===== src/rtl/complement_serial.sv =====
// complement_serial: digit-serial two's-complement unit (negate / absolute / pass).
// Handles DIGIT bits per clock, starting at the LSB. The "first 1 seen" flag is
// carried from one digit to the next, so an operation takes K = WIDTH/DIGIT cycles.
// Optional build macro COMPLEMENT_OVF_EN adds the out_Overflow port. It flags the
// case where the most-negative operand is inverted.
module complement_serial #(
  parameter int WIDTH = 32,
  parameter int DIGIT = 8
) (
  input  logic             clock,
  input  logic             reset,
  input  logic             in_Valid,
  output logic             out_Ready,
  input  logic [1:0]       in_Mode,
  input  logic [WIDTH-1:0] in_Operand,
  output logic             out_Valid,
  input  logic             in_Ack,
  output logic [WIDTH-1:0] out_Result
`ifdef COMPLEMENT_OVF_EN
  ,
  output logic             out_Overflow
`endif
);

  localparam int K  = WIDTH / DIGIT;
  localparam int CW = (K > 1) ? $clog2(K) : 1;
  localparam logic [CW-1:0]    LAST   = CW'(K - 1);
  localparam logic [WIDTH-1:0] MINNEG = {1'b1, {(WIDTH-1){1'b0}}};

  typedef enum logic [1:0] {S_IDLE, S_RUN, S_DONE} state_e;

  state_e           state_q, state_d;
  logic [WIDTH-1:0] opnd_q, opnd_d;
  logic [WIDTH-1:0] result_q, result_d;
  logic             inv_q, inv_d;
  logic             flag_q, flag_d;
  logic [CW-1:0]    cnt_q, cnt_d;

  logic [DIGIT-1:0] dig_op, dig_res;
  logic             dig_flag;

  // One digit of the complement. A bit is inverted only when some lower bit was 1.
  always_comb begin
    logic f;
    dig_op  = opnd_q[int'(cnt_q)*DIGIT +: DIGIT];
    dig_res = '0;
    f       = flag_q;
    for (int j = 0; j < DIGIT; j++) begin
      dig_res[j] = (inv_q & f) ? ~dig_op[j] : dig_op[j];
      f          = f | dig_op[j];
    end
    dig_flag = f;
  end

  // FSM next state, datapath next values and handshake outputs.
  always_comb begin
    state_d   = state_q;
    opnd_d    = opnd_q;
    result_d  = result_q;
    inv_d     = inv_q;
    flag_d    = flag_q;
    cnt_d     = cnt_q;
    out_Ready = 1'b0;
    out_Valid = 1'b0;
    unique case (state_q)
      S_IDLE: begin
        out_Ready = 1'b1;
        if (in_Valid) begin
          opnd_d  = in_Operand;
          // Mode 11 is reserved and runs as pass.
          unique case (in_Mode)
            2'b00:   inv_d = 1'b1;
            2'b01:   inv_d = in_Operand[WIDTH-1];
            default: inv_d = 1'b0;
          endcase
          flag_d  = 1'b0;
          cnt_d   = '0;
          state_d = S_RUN;
        end
      end
      S_RUN: begin
        result_d[int'(cnt_q)*DIGIT +: DIGIT] = dig_res;
        flag_d = dig_flag;
        cnt_d  = cnt_q + 1'b1;
        if (cnt_q == LAST) state_d = S_DONE;
      end
      S_DONE: begin
        out_Valid = 1'b1;
        if (in_Ack) state_d = S_IDLE;
      end
      default: state_d = S_IDLE;
    endcase
  end

  // State and datapath registers. Reset discards any operation in flight.
  always_ff @(posedge clock) begin
    if (reset) begin
      state_q  <= S_IDLE;
      opnd_q   <= '0;
      result_q <= '0;
      inv_q    <= 1'b0;
      flag_q   <= 1'b0;
      cnt_q    <= '0;
    end else begin
      state_q  <= state_d;
      opnd_q   <= opnd_d;
      result_q <= result_d;
      inv_q    <= inv_d;
      flag_q   <= flag_d;
      cnt_q    <= cnt_d;
    end
  end

  assign out_Result = result_q;

`ifdef COMPLEMENT_OVF_EN
  logic ovf_q;

  // Overflow is cleared when a request is accepted. It is decided on the last digit,
  // so it becomes valid at the same time as out_Valid and is held with the result.
  always_ff @(posedge clock) begin
    if (reset)
      ovf_q <= 1'b0;
    else if (state_q == S_IDLE && in_Valid)
      ovf_q <= 1'b0;
    else if (state_q == S_RUN && cnt_q == LAST)
      ovf_q <= inv_q && (opnd_q == MINNEG);
  end

  assign out_Overflow = ovf_q;
`endif

endmodule

===== config.mk =====
export PLATFORM = ihp-sg13g2
export DESIGN_NAME = complement_serial
export DESIGN_NICKNAME = d
export VERILOG_FILES = /design/src/rtl/complement_serial.sv
export SDC_FILE = /design/constraint.sdc
export NUM_CORES = 1
export LEC_CHECK = 0
export BUFFER_PORTS_ARGS = -buffer_cell sg13g2_buf_2
export CORE_AREA = 30 30 145 148
export CTS_CLUSTER_DIAMETER = 30
export DETAILED_ROUTE_END_ITERATION = 16
export DIE_AREA = 0 0 175 178
export GPL_TIMING_DRIVEN = 0
export PLACE_DENSITY_LB_ADDON = 0.12
export REMOVE_ABC_BUFFERS = 1
export SETUP_SLACK_MARGIN = 0.02
export SKIP_CTS_REPAIR_TIMING = 1
export SLEW_MARGIN = 20
export SYNTH_ARGS = -nofsm -noshare
export SYNTH_HDL_FRONTEND = slang
export SYNTH_SLANG_ARGS = --single-unit

===== constraint.sdc =====
create_clock -name clock -period 1.6 [get_ports clock]
set_input_delay 0.32 -clock clock [delete_from_list [all_inputs] [get_ports clock]]
set_output_delay 0.32 -clock clock [all_outputs]
set_load 0.1 [all_outputs]

==> flow_summary.yaml, run 1 <==
timing:
  fmax_ghz: 0.654
  drv_fanout: 1
  grt_setup_unrepaired: "no"
  post-route-period-util: 0.955
  worst_pin_slew_ps: 278
  worst_hold_slack_ps: 157
  setup_viol: 0
  slew_headroom: 0.889
  finalHoldViolations: 0
  maxSlewViolCount: 0
  clock-skew-final_ps: 2.09
  min_period_ps: 1530
synth:
  synth_xor_area_frac: 0.0112
  yosys.cell_types.count: 32
  synth_compound_area_frac: 0.126
  synthSimpleGateAreaFrac: 0.229
  synth_area_sq_um: 6470
  synthCells: 393
  synth_mux_area_frac: 0.0606
  avgSynthCellArea_sq_um: 16.5
  synth_seq_cells: 70
  synth-warning-count: 1
  seq_area_frac_synth: 0.530
  synth_comb_area_leader: "simple AND/OR/NAND/NOR gates"
global_route:
  grt_pass1_vias: 3234
  grt_max_degree: 17
  grt_pass1_wl_um: 21800
  grt_antenna_before_repair: 0
  overflow: 0
  grt_usage: 0.0633
clock_network:
  cts_tree: "built"
  insertion_delay_ps: 330
  numCtsBuffers: 17
  cts_sinks: 70
  ctsRootBufferMaster: "buf_4"
  path_clk_slew_ps: 30
  htreeDepth: 4
  clock_path_buffers: 2
worst_setup_path:
  slowest_delay_ps: 200
  worstSetupStartpointType: "flip-flop"
  path_cells: "buf_8 -> mux2_1 -> or3_1 -> a221oi_1 -> buf_2 -> buf_2 -> nand2_2 -> nor4_1 -> or3_1"
  arrival_ps: 1750
  path_class: "flip-flop to flip-flop"
  regToRegEndpoint: "out_Result[6]"
  worst_path_max_delay_cell: "dfrbpq_2"
  critPathMaxFanout: 8
  worst-r2r-setup-slack_ps: 70
  r2r_start: "cnt_q[0]"
  endpoint_kind: "flip-flop"
  worstPathRequired_ps: 1820
  startpoint: "cnt_q[0]"
  r2r_cells: 9
  cp_num_cells: 9
  crit_buf_inv: 3
  critPathTopFamily: "simple AND/OR/NAND/NOR gates"
floorplanning:
  die_x_um: 175
  rows: 31
  pin_count: 72
  core_sq_um: 13400
  nWellTaps: 0
  initial_core_util: 0.481
  die_h_um: 178
  dieArea_sq_um: 31200
cells_and_area:
  fin_cells: 579
  final_common_cell: "nand2_1"
  layout.nets: 609
  mostFrequentLayoutCells: "nand2_1, buf_2, tiehi"
  drive_above_1_share: 0.180
  fillers: 745
  areaGrowthSynthToFinish_pct: 26.6
  antenna_cells: 0
detailed_routing:
  wirelength_um: 14400
  drcViolationCount: 0
  wl_metal4_um: 320
  postRouteAntennaNets: 0
  drtIter0Drc: 195
  vias_per_cell: 5.44
  post_drt_wl_per_cell_um: 24.9
  top_layer: "Metal4"
  vias: 3151
  first_pass_iters: 4
  wl_metal2_um: 7720
  dr_wl_metal3_um: 6350
placement:
  gp_congestion: 0.514
  dp.cells: 546
  hpwlAfterDp_um: 11300
  io_buffers: 71
outcome:
  outcome: "complete, but fails checks"
  violations: "fanout limit"
pwr:
  ir_drop_mv: 8.49
  p_leak_nw: 363
  powerDensity_nw_per_um2: 514
worst_hold_path:
  hold_class: "input pin to flip-flop"
  holdPathStages: 3
  min_from: "in_Operand[15]"
  hold_end: "opnd_q[15]"
run:
  maxCapViolCount: 0
[cell families after synthesis]
family | after synthesis
buffers and inverters | 33
AOI/OAI and AO/OA | 88
xor gates and xnor gates | 5
muxes | 16
and+or+nand+nor | 180
DFF | 70
other | 1
[flip-flops by register name, indices dropped and copies added, names as in the netlist]
register	count
opnd_q	32
out_Result	32
cnt_q	2
flag_q	1
state_q	2
inv_q	1
[synthesized netlist by cell type, drive strengths merged]
cell type	count	area, sq um
dfrbpq	70	3430
nor4	6	65.3
or3	6	76.2
nor2b	3	27.2
nand4	5	54.4
o21ai	26	236
a21oi	59	541
nand2	87	635
nor3	12	123
or2	2	18.1
a221oi	1	14.5
tiehi	1	7.26
nand2b	7	63.5
nor2	35	254
buf	27	238
and2	5	47.2
mux4	5	191
xnor2	5	72.6
inv	6	34.5
and3	2	25.4
a22oi	2	21.7
nand3	10	90.7
mux2	11	201
[report_power, final]
group          switching [mW]  internal (mW)  total, mW
clock network           0.493          0.772       1.26
registers              0.0260           2.46       2.49
logic                   0.302          0.150      0.452
[layer usage]
| metal | vias to the layer above | GRT usage |
|---|---|---|
| Metal1 | 1695 | - |
| Metal2 | 1404 | 0.162 |
| Metal3 | 52 | 0.0991 |
| Metal4 | 0 | 0 |
| Metal5 | - | 0 |
[worst register-to-register path: cells and delay by family (launching register included)]
kind,cells,stage delay (ps)
compound gates,1,150
buf+inv,3,360
flops,1,200
mux,1,170
simple gates,4,550
[stage by stage]
step,power (mW),setup WS (ps),TNS (ps),cell area (sq um),utilization
2_1_floorplan,2.79,-466,-14820,6730,-
3_3_place_gp,2.91,-585,-11380,7370,0.549
3_5_place_dp,2.94,-530,-8970,7660,0.570
4_1_cts,4.21,-546,-9560,8110,0.603
5_1_grt,4.34,27.9,0,8180,0.609
6_report,4.20,71.4,0,8180,0.609
[how the worst max path moves through the flow]
stage                           endpoint  slack, ps
after floorplan                    inv_q       -470
after CTS                 out_Result[27]       -550
after detailed placement  out_Result[27]       -530
after global placement     out_Result[4]       -590
final                      out_Result[6]         70
after global routing      out_Result[30]         30
[final cells by class]
class                           instances  area (sq um)  share of cell area
Clock buffer                           17           392              0.0479
Timing Repair Buffer                  117          1000               0.123
Inverter                                6          34.5             0.00421
Sequential cell                        70          3430               0.419
Clock inverter                         10          54.4             0.00665
Multi-Input combinational cell        289          2760               0.337
Tie cell                               70           508              0.0621
Power figures use the tool's default switching activity.
==> inputs of run 2 (changes only) <==
CELL_PAD_IN_SITES_DETAIL_PLACEMENT = 0   (was unset)
CELL_PAD_IN_SITES_GLOBAL_PLACEMENT = 1   (was unset)
CORE_AREA = 30 30 153 156   (was 30 30 145 148)
DIE_AREA = 0 0 183 186   (was 0 0 175 178)
PLACE_DENSITY_LB_ADDON = 0.1   (was 0.12)
==> run 2 against run 1 <==
Effect of this change:
- the flow still finishes with violations (fanout limit)
- worst hold slack got worse by 7.5 ps
- register-to-register slack improved by 30 ps
- wire length rose by 1.0%
- via count fell by 1.2%
- design area rose by 0.35%
==> flow_summary.yaml, run 2 (same netlist as run 1, synthesis figures left out) <==
floorplanning:
  core_sq_um: 15300
  initial_core_util: 0.424
  nWellTaps: 0
  rows: 33
  pin_count: 72
  dieArea_sq_um: 34000
  die_x_um: 183
  die_h_um: 186
timing:
  worst_pin_slew_ps: 291
  finalHoldViolations: 0
  clock-skew-final_ps: 4.84
  min_period_ps: 1500
  setup_viol: 0
  final.setup.worst_slack_ps: 101
  slew_headroom: 0.884
  maxSlewViolCount: 0
  grt_setup_unrepaired: "no"
  drv_fanout: 1
  post-route-period-util: 0.937
  worst_hold_slack_ps: 150
  fmax_ghz: 0.667
worst_setup_path:
  worstSetupStartpointType: "flip-flop"
  worstPathRequired_ps: 1820
  arrival_ps: 1710
  critPathMaxFanout: 8
  path_class: "flip-flop to flip-flop"
  endpoint_kind: "flip-flop"
run:
  maxCapViolCount: 0
global_route:
  grt_antenna_before_repair: 0
  grt_pass1_wl_um: 22000
  grt_max_degree: 17
  overflow: 0
  grt_pass1_vias: 3320
  grt_usage: 0.0587
detailed_routing:
  wl_metal4_um: 244
  postRouteAntennaNets: 0
  wirelength_um: 14500
  top_layer: "Metal4"
  wl_metal2_um: 7450
  drcViolationCount: 0
  vias: 3113
  vias_per_cell: 5.37
  post_drt_wl_per_cell_um: 25.1
  dr_wl_metal3_um: 6840
  first_pass_iters: 4
  drtIter0Drc: 119
placement:
  place_ws_ps: -638
  io_buffers: 71
  gp_congestion: 0.509
  hpwlAfterDp_um: 11500
  placed_area_sq_um: 7670
clock_network:
  cts_tree: "built"
  htreeDepth: 4
  ctsRootBufferMaster: "buf_4"
  numCtsBuffers: 17
  insertion_delay_ps: 330
  path_clk_slew_ps: 30
  cts_sinks: 70
  clock_path_buffers: 2
cells_and_area:
  mostFrequentLayoutCells: "nand2_1, buf_2, tiehi"
  antenna_cells: 0
  layout.nets: 610
  areaGrowthSynthToFinish_pct: 27.0
  stdcell_area_sq_um: 8210
  drive_above_1_share: 0.181
  postLayoutCoreUtil: 0.538
  fillers: 910
  final_common_cell: "nand2_1"
worst_hold_path:
  hold_class: "input pin to flip-flop"
pwr:
  p_leak_nw: 473
  ir_drop_mv: 11.6
  total_power_mw: 4.21
  powerDensity_nw_per_um2: 513
outcome:
  outcome: "complete, but fails checks"
  violations: "fanout limit"
## run 2: changes by cell type in the layout (fill, tap and decap cells not counted)
cell and change:
buf_4 +1, mux2_1 +1, buf_1 -1, buf_8 +1, mux2_2 -1
## run 2: path summary, 6_finish.rpt
| check | end | slack, ps | depth (start not counted) | startpoint |
|---|---|---|---|---|
| max reg2reg | out_Result[6] | 100 | 9 | cnt_q[1] |
| min reg2reg | opnd_q[8] | 300 | 2 | opnd_q[8] |
| min | out_Result[29] | 150 | 2 | reset |
| max | out_Result[6] | 100 | 9 | cnt_q[1] |
## run 2: stage by stage
step / cells / setup TNS (ps)
6_report: 580 / 0
5_1_grt: 580 / 0
3_5_place_dp: 547 / -12590
4_1_cts: 574 / -13070
3_3_place_gp: 506 / -12020
2_1_floorplan: 435 / -14820
## run 2: layout make-up
type	count	area [sq um]	area share
clock buffer	17	392	0.0477
clock inverter	10	54.4	0.00663
inverter	6	34.5	0.00420
multi-input combinational	289	2760	0.336
sequential	70	3430	0.418
tie	70	508	0.0619
timing repair buffer	118	1030	0.126
## run 2: power breakdown
part           switching, mW  internal [mW]  total, mW
Sequential            0.0250           2.46       2.49
Clock                  0.496          0.771       1.27
Combinational          0.306          0.155      0.461
Total                  0.827           3.39       4.21
## run 2: metal layers
layer / GRT usage / vias up
Metal2: 0.138 / 1373
Metal3: 0.100 / 41
Metal1: - / 1699
Metal4: 0.00106 / 0
Metal5: 0 / -
## run 2: worst max-delay path: stages, from the launching register on
cell	delay (ps)
dfrbpq_2	190
buf_2	110
buf_8	100
inv_2	60
or3_1	180
a221oi_1	200
buf_4	180
nand2_2	90
nor4_1	160
or3_1	110
==> inputs of run 3 (changes only) <==
BUFFER_PORTS_ARGS = -buffer_cell sg13g2_buf_4   (was -buffer_cell sg13g2_buf_2)
PLACE_DENSITY = 0.86   (was unset)
PLACE_DENSITY_LB_ADDON = unset   (was 0.1)
==> run 3 against run 2 <==
Effect of this change:
- the flow still finishes with violations (fanout limit)
- clock skew increased by 2.6 ps
- global-route usage increased by 0.084 points
- wire length increased by 0.50%
- critical path depth increased by 1
- count of clock-buffer cells in the layout unchanged
- non-clock buffer count increased by 2
- combinational power increased by 6.7%
- register-to-register slack got worse by 40 ps
==> flow_summary.yaml, run 3 (same netlist as run 1, synthesis figures left out) <==
outcome:
  outcome: "complete, but fails checks"
  violations: "fanout limit"
worst_setup_path:
  endpoint_kind: "flip-flop"
  arrival_ps: 1750
  critPathMaxFanout: 8
  worstPathRequired_ps: 1820
  worstSetupStartpointType: "flip-flop"
  path_class: "flip-flop to flip-flop"
timing:
  slew_headroom: 0.896
  min_period_ps: 1530
  fmax_ghz: 0.652
  clock-skew-final_ps: 7.42
  worst_hold_slack_ps: 151
  finalHoldViolations: 0
  maxSlewViolCount: 0
  setup_viol: 0
  worst_pin_slew_ps: 260
  post-route-period-util: 0.959
  drv_fanout: 1
global_route:
  grt_pass1_wl_um: 22200
  grt_usage: 0.0595
  grt_max_degree: 17
  grt_pass1_vias: 3343
  overflow: 0
  grt_antenna_before_repair: 0
detailed_routing:
  vias: 3165
  post_drt_wl_per_cell_um: 25.1
  drcViolationCount: 0
  postRouteAntennaNets: 0
  first_pass_iters: 4
  vias_per_cell: 5.44
  wirelength_um: 14600
  drtIter0Drc: 143
clock_network:
  htreeDepth: 4
  clock_path_buffers: 2
  path_clk_slew_ps: 30
  numCtsBuffers: 17
  cts_sinks: 70
  ctsRootBufferMaster: "buf_4"
  insertion_delay_ps: 340
  cts_tree: "built"
pwr:
  p_leak_nw: 462
  ir_drop_mv: 9.45
  powerDensity_nw_per_um2: 495
cells_and_area:
  drive_above_1_share: 0.182
  final_common_cell: "nand2_1"
  mostFrequentLayoutCells: "nand2_1, buf_4, tiehi"
  stdcell_area_sq_um: 8610
  layout.nets: 612
  antenna_cells: 0
  areaGrowthSynthToFinish_pct: 33.1
floorplanning:
  pin_count: 72
  die_x_um: 183
  initial_core_util: 0.424
  nWellTaps: 0
  dieArea_sq_um: 34000
  core_sq_um: 15300
  rows: 33
  die_h_um: 186
placement:
  placed_area_sq_um: 8070
  gp_congestion: 0.544
  hpwlAfterDp_um: 11600
  io_buffers: 71
run:
  maxCapViolCount: 0
worst_hold_path:
  hold_class: "input pin to flip-flop"
run 3: changes by cell type in the layout (fill, tap and decap cells not counted):
cell / previous run / this run
nor4_2: 0 / 1
buf_8: 18 / 17
buf_4: 2 / 72
mux2_2: 1 / 2
mux2_1: 10 / 9
buf_1: 39 / 42
nor4_1: 6 / 5
buf_2: 76 / 6
run 3: where the power goes:
| group | switching (mW) | internal, mW | total (mW) |
|---|---|---|---|
| Sequential | 0.0275 | 2.46 | 2.49 |
| Clock | 0.504 | 0.773 | 1.28 |
| Combinational | 0.307 | 0.185 | 0.492 |
| Total | 0.838 | 3.42 | 4.26 |
run 3: path summary, 6_finish.rpt:
path / from / end / slack (ps) / depth (start not counted)
worst min register to register: opnd_q[17] / opnd_q[17] / 300 / 2
worst max-delay path: cnt_q[0] / flag_q / 70 / 10
worst min-delay path: in_Operand[18] / opnd_q[18] / 150 / 3
worst max register to register: cnt_q[0] / flag_q / 70 / 10
run 3: worst max-delay path: stages, from the launching register on:
cell and delay, ps:
dfrbpq_2 200, buf_8 90, mux2_1 170, or3_1 170, a221oi_1 160, buf_2 130
buf_2 120, nand2_2 110, buf_1 90, nor3_1 100, nor3_1 60
run 3: layout make-up:
cell class | instances | area [sq um]
Fill cell | 855 | 6660
Sequential cell | 70 | 3430
Multi-Input combinational cell | 289 | 2770
Timing Repair Buffer | 120 | 1410
Tie cell | 70 | 508
Clock buffer | 17 | 392
Clock inverter | 10 | 54.4
Inverter | 6 | 34.5
run 3: through the flow:
step           instances  TNS, ps  worst slack (ps)   util  power [mW]
3_5_place_dp         548   -10750              -571  0.528        2.98
5_1_grt              582    -30.7             -17.3  0.564        4.40
2_1_floorplan        435   -14820              -466      -        2.79
3_3_place_gp         506   -10790              -573  0.508        2.94
6_report             582        0              65.4  0.564        4.26
4_1_cts              575   -11690              -599  0.557        4.25
run 3: routing by layer:
metal / global-route usage / up-vias / routed length (um)
Metal5: 0 / - / 0
Metal2: 0.142 / 1411 / 7420
Metal3: 0.0993 / 44 / 6860
Metal1: - / 1710 / -
Metal4: 0.00199 / 0 / 324
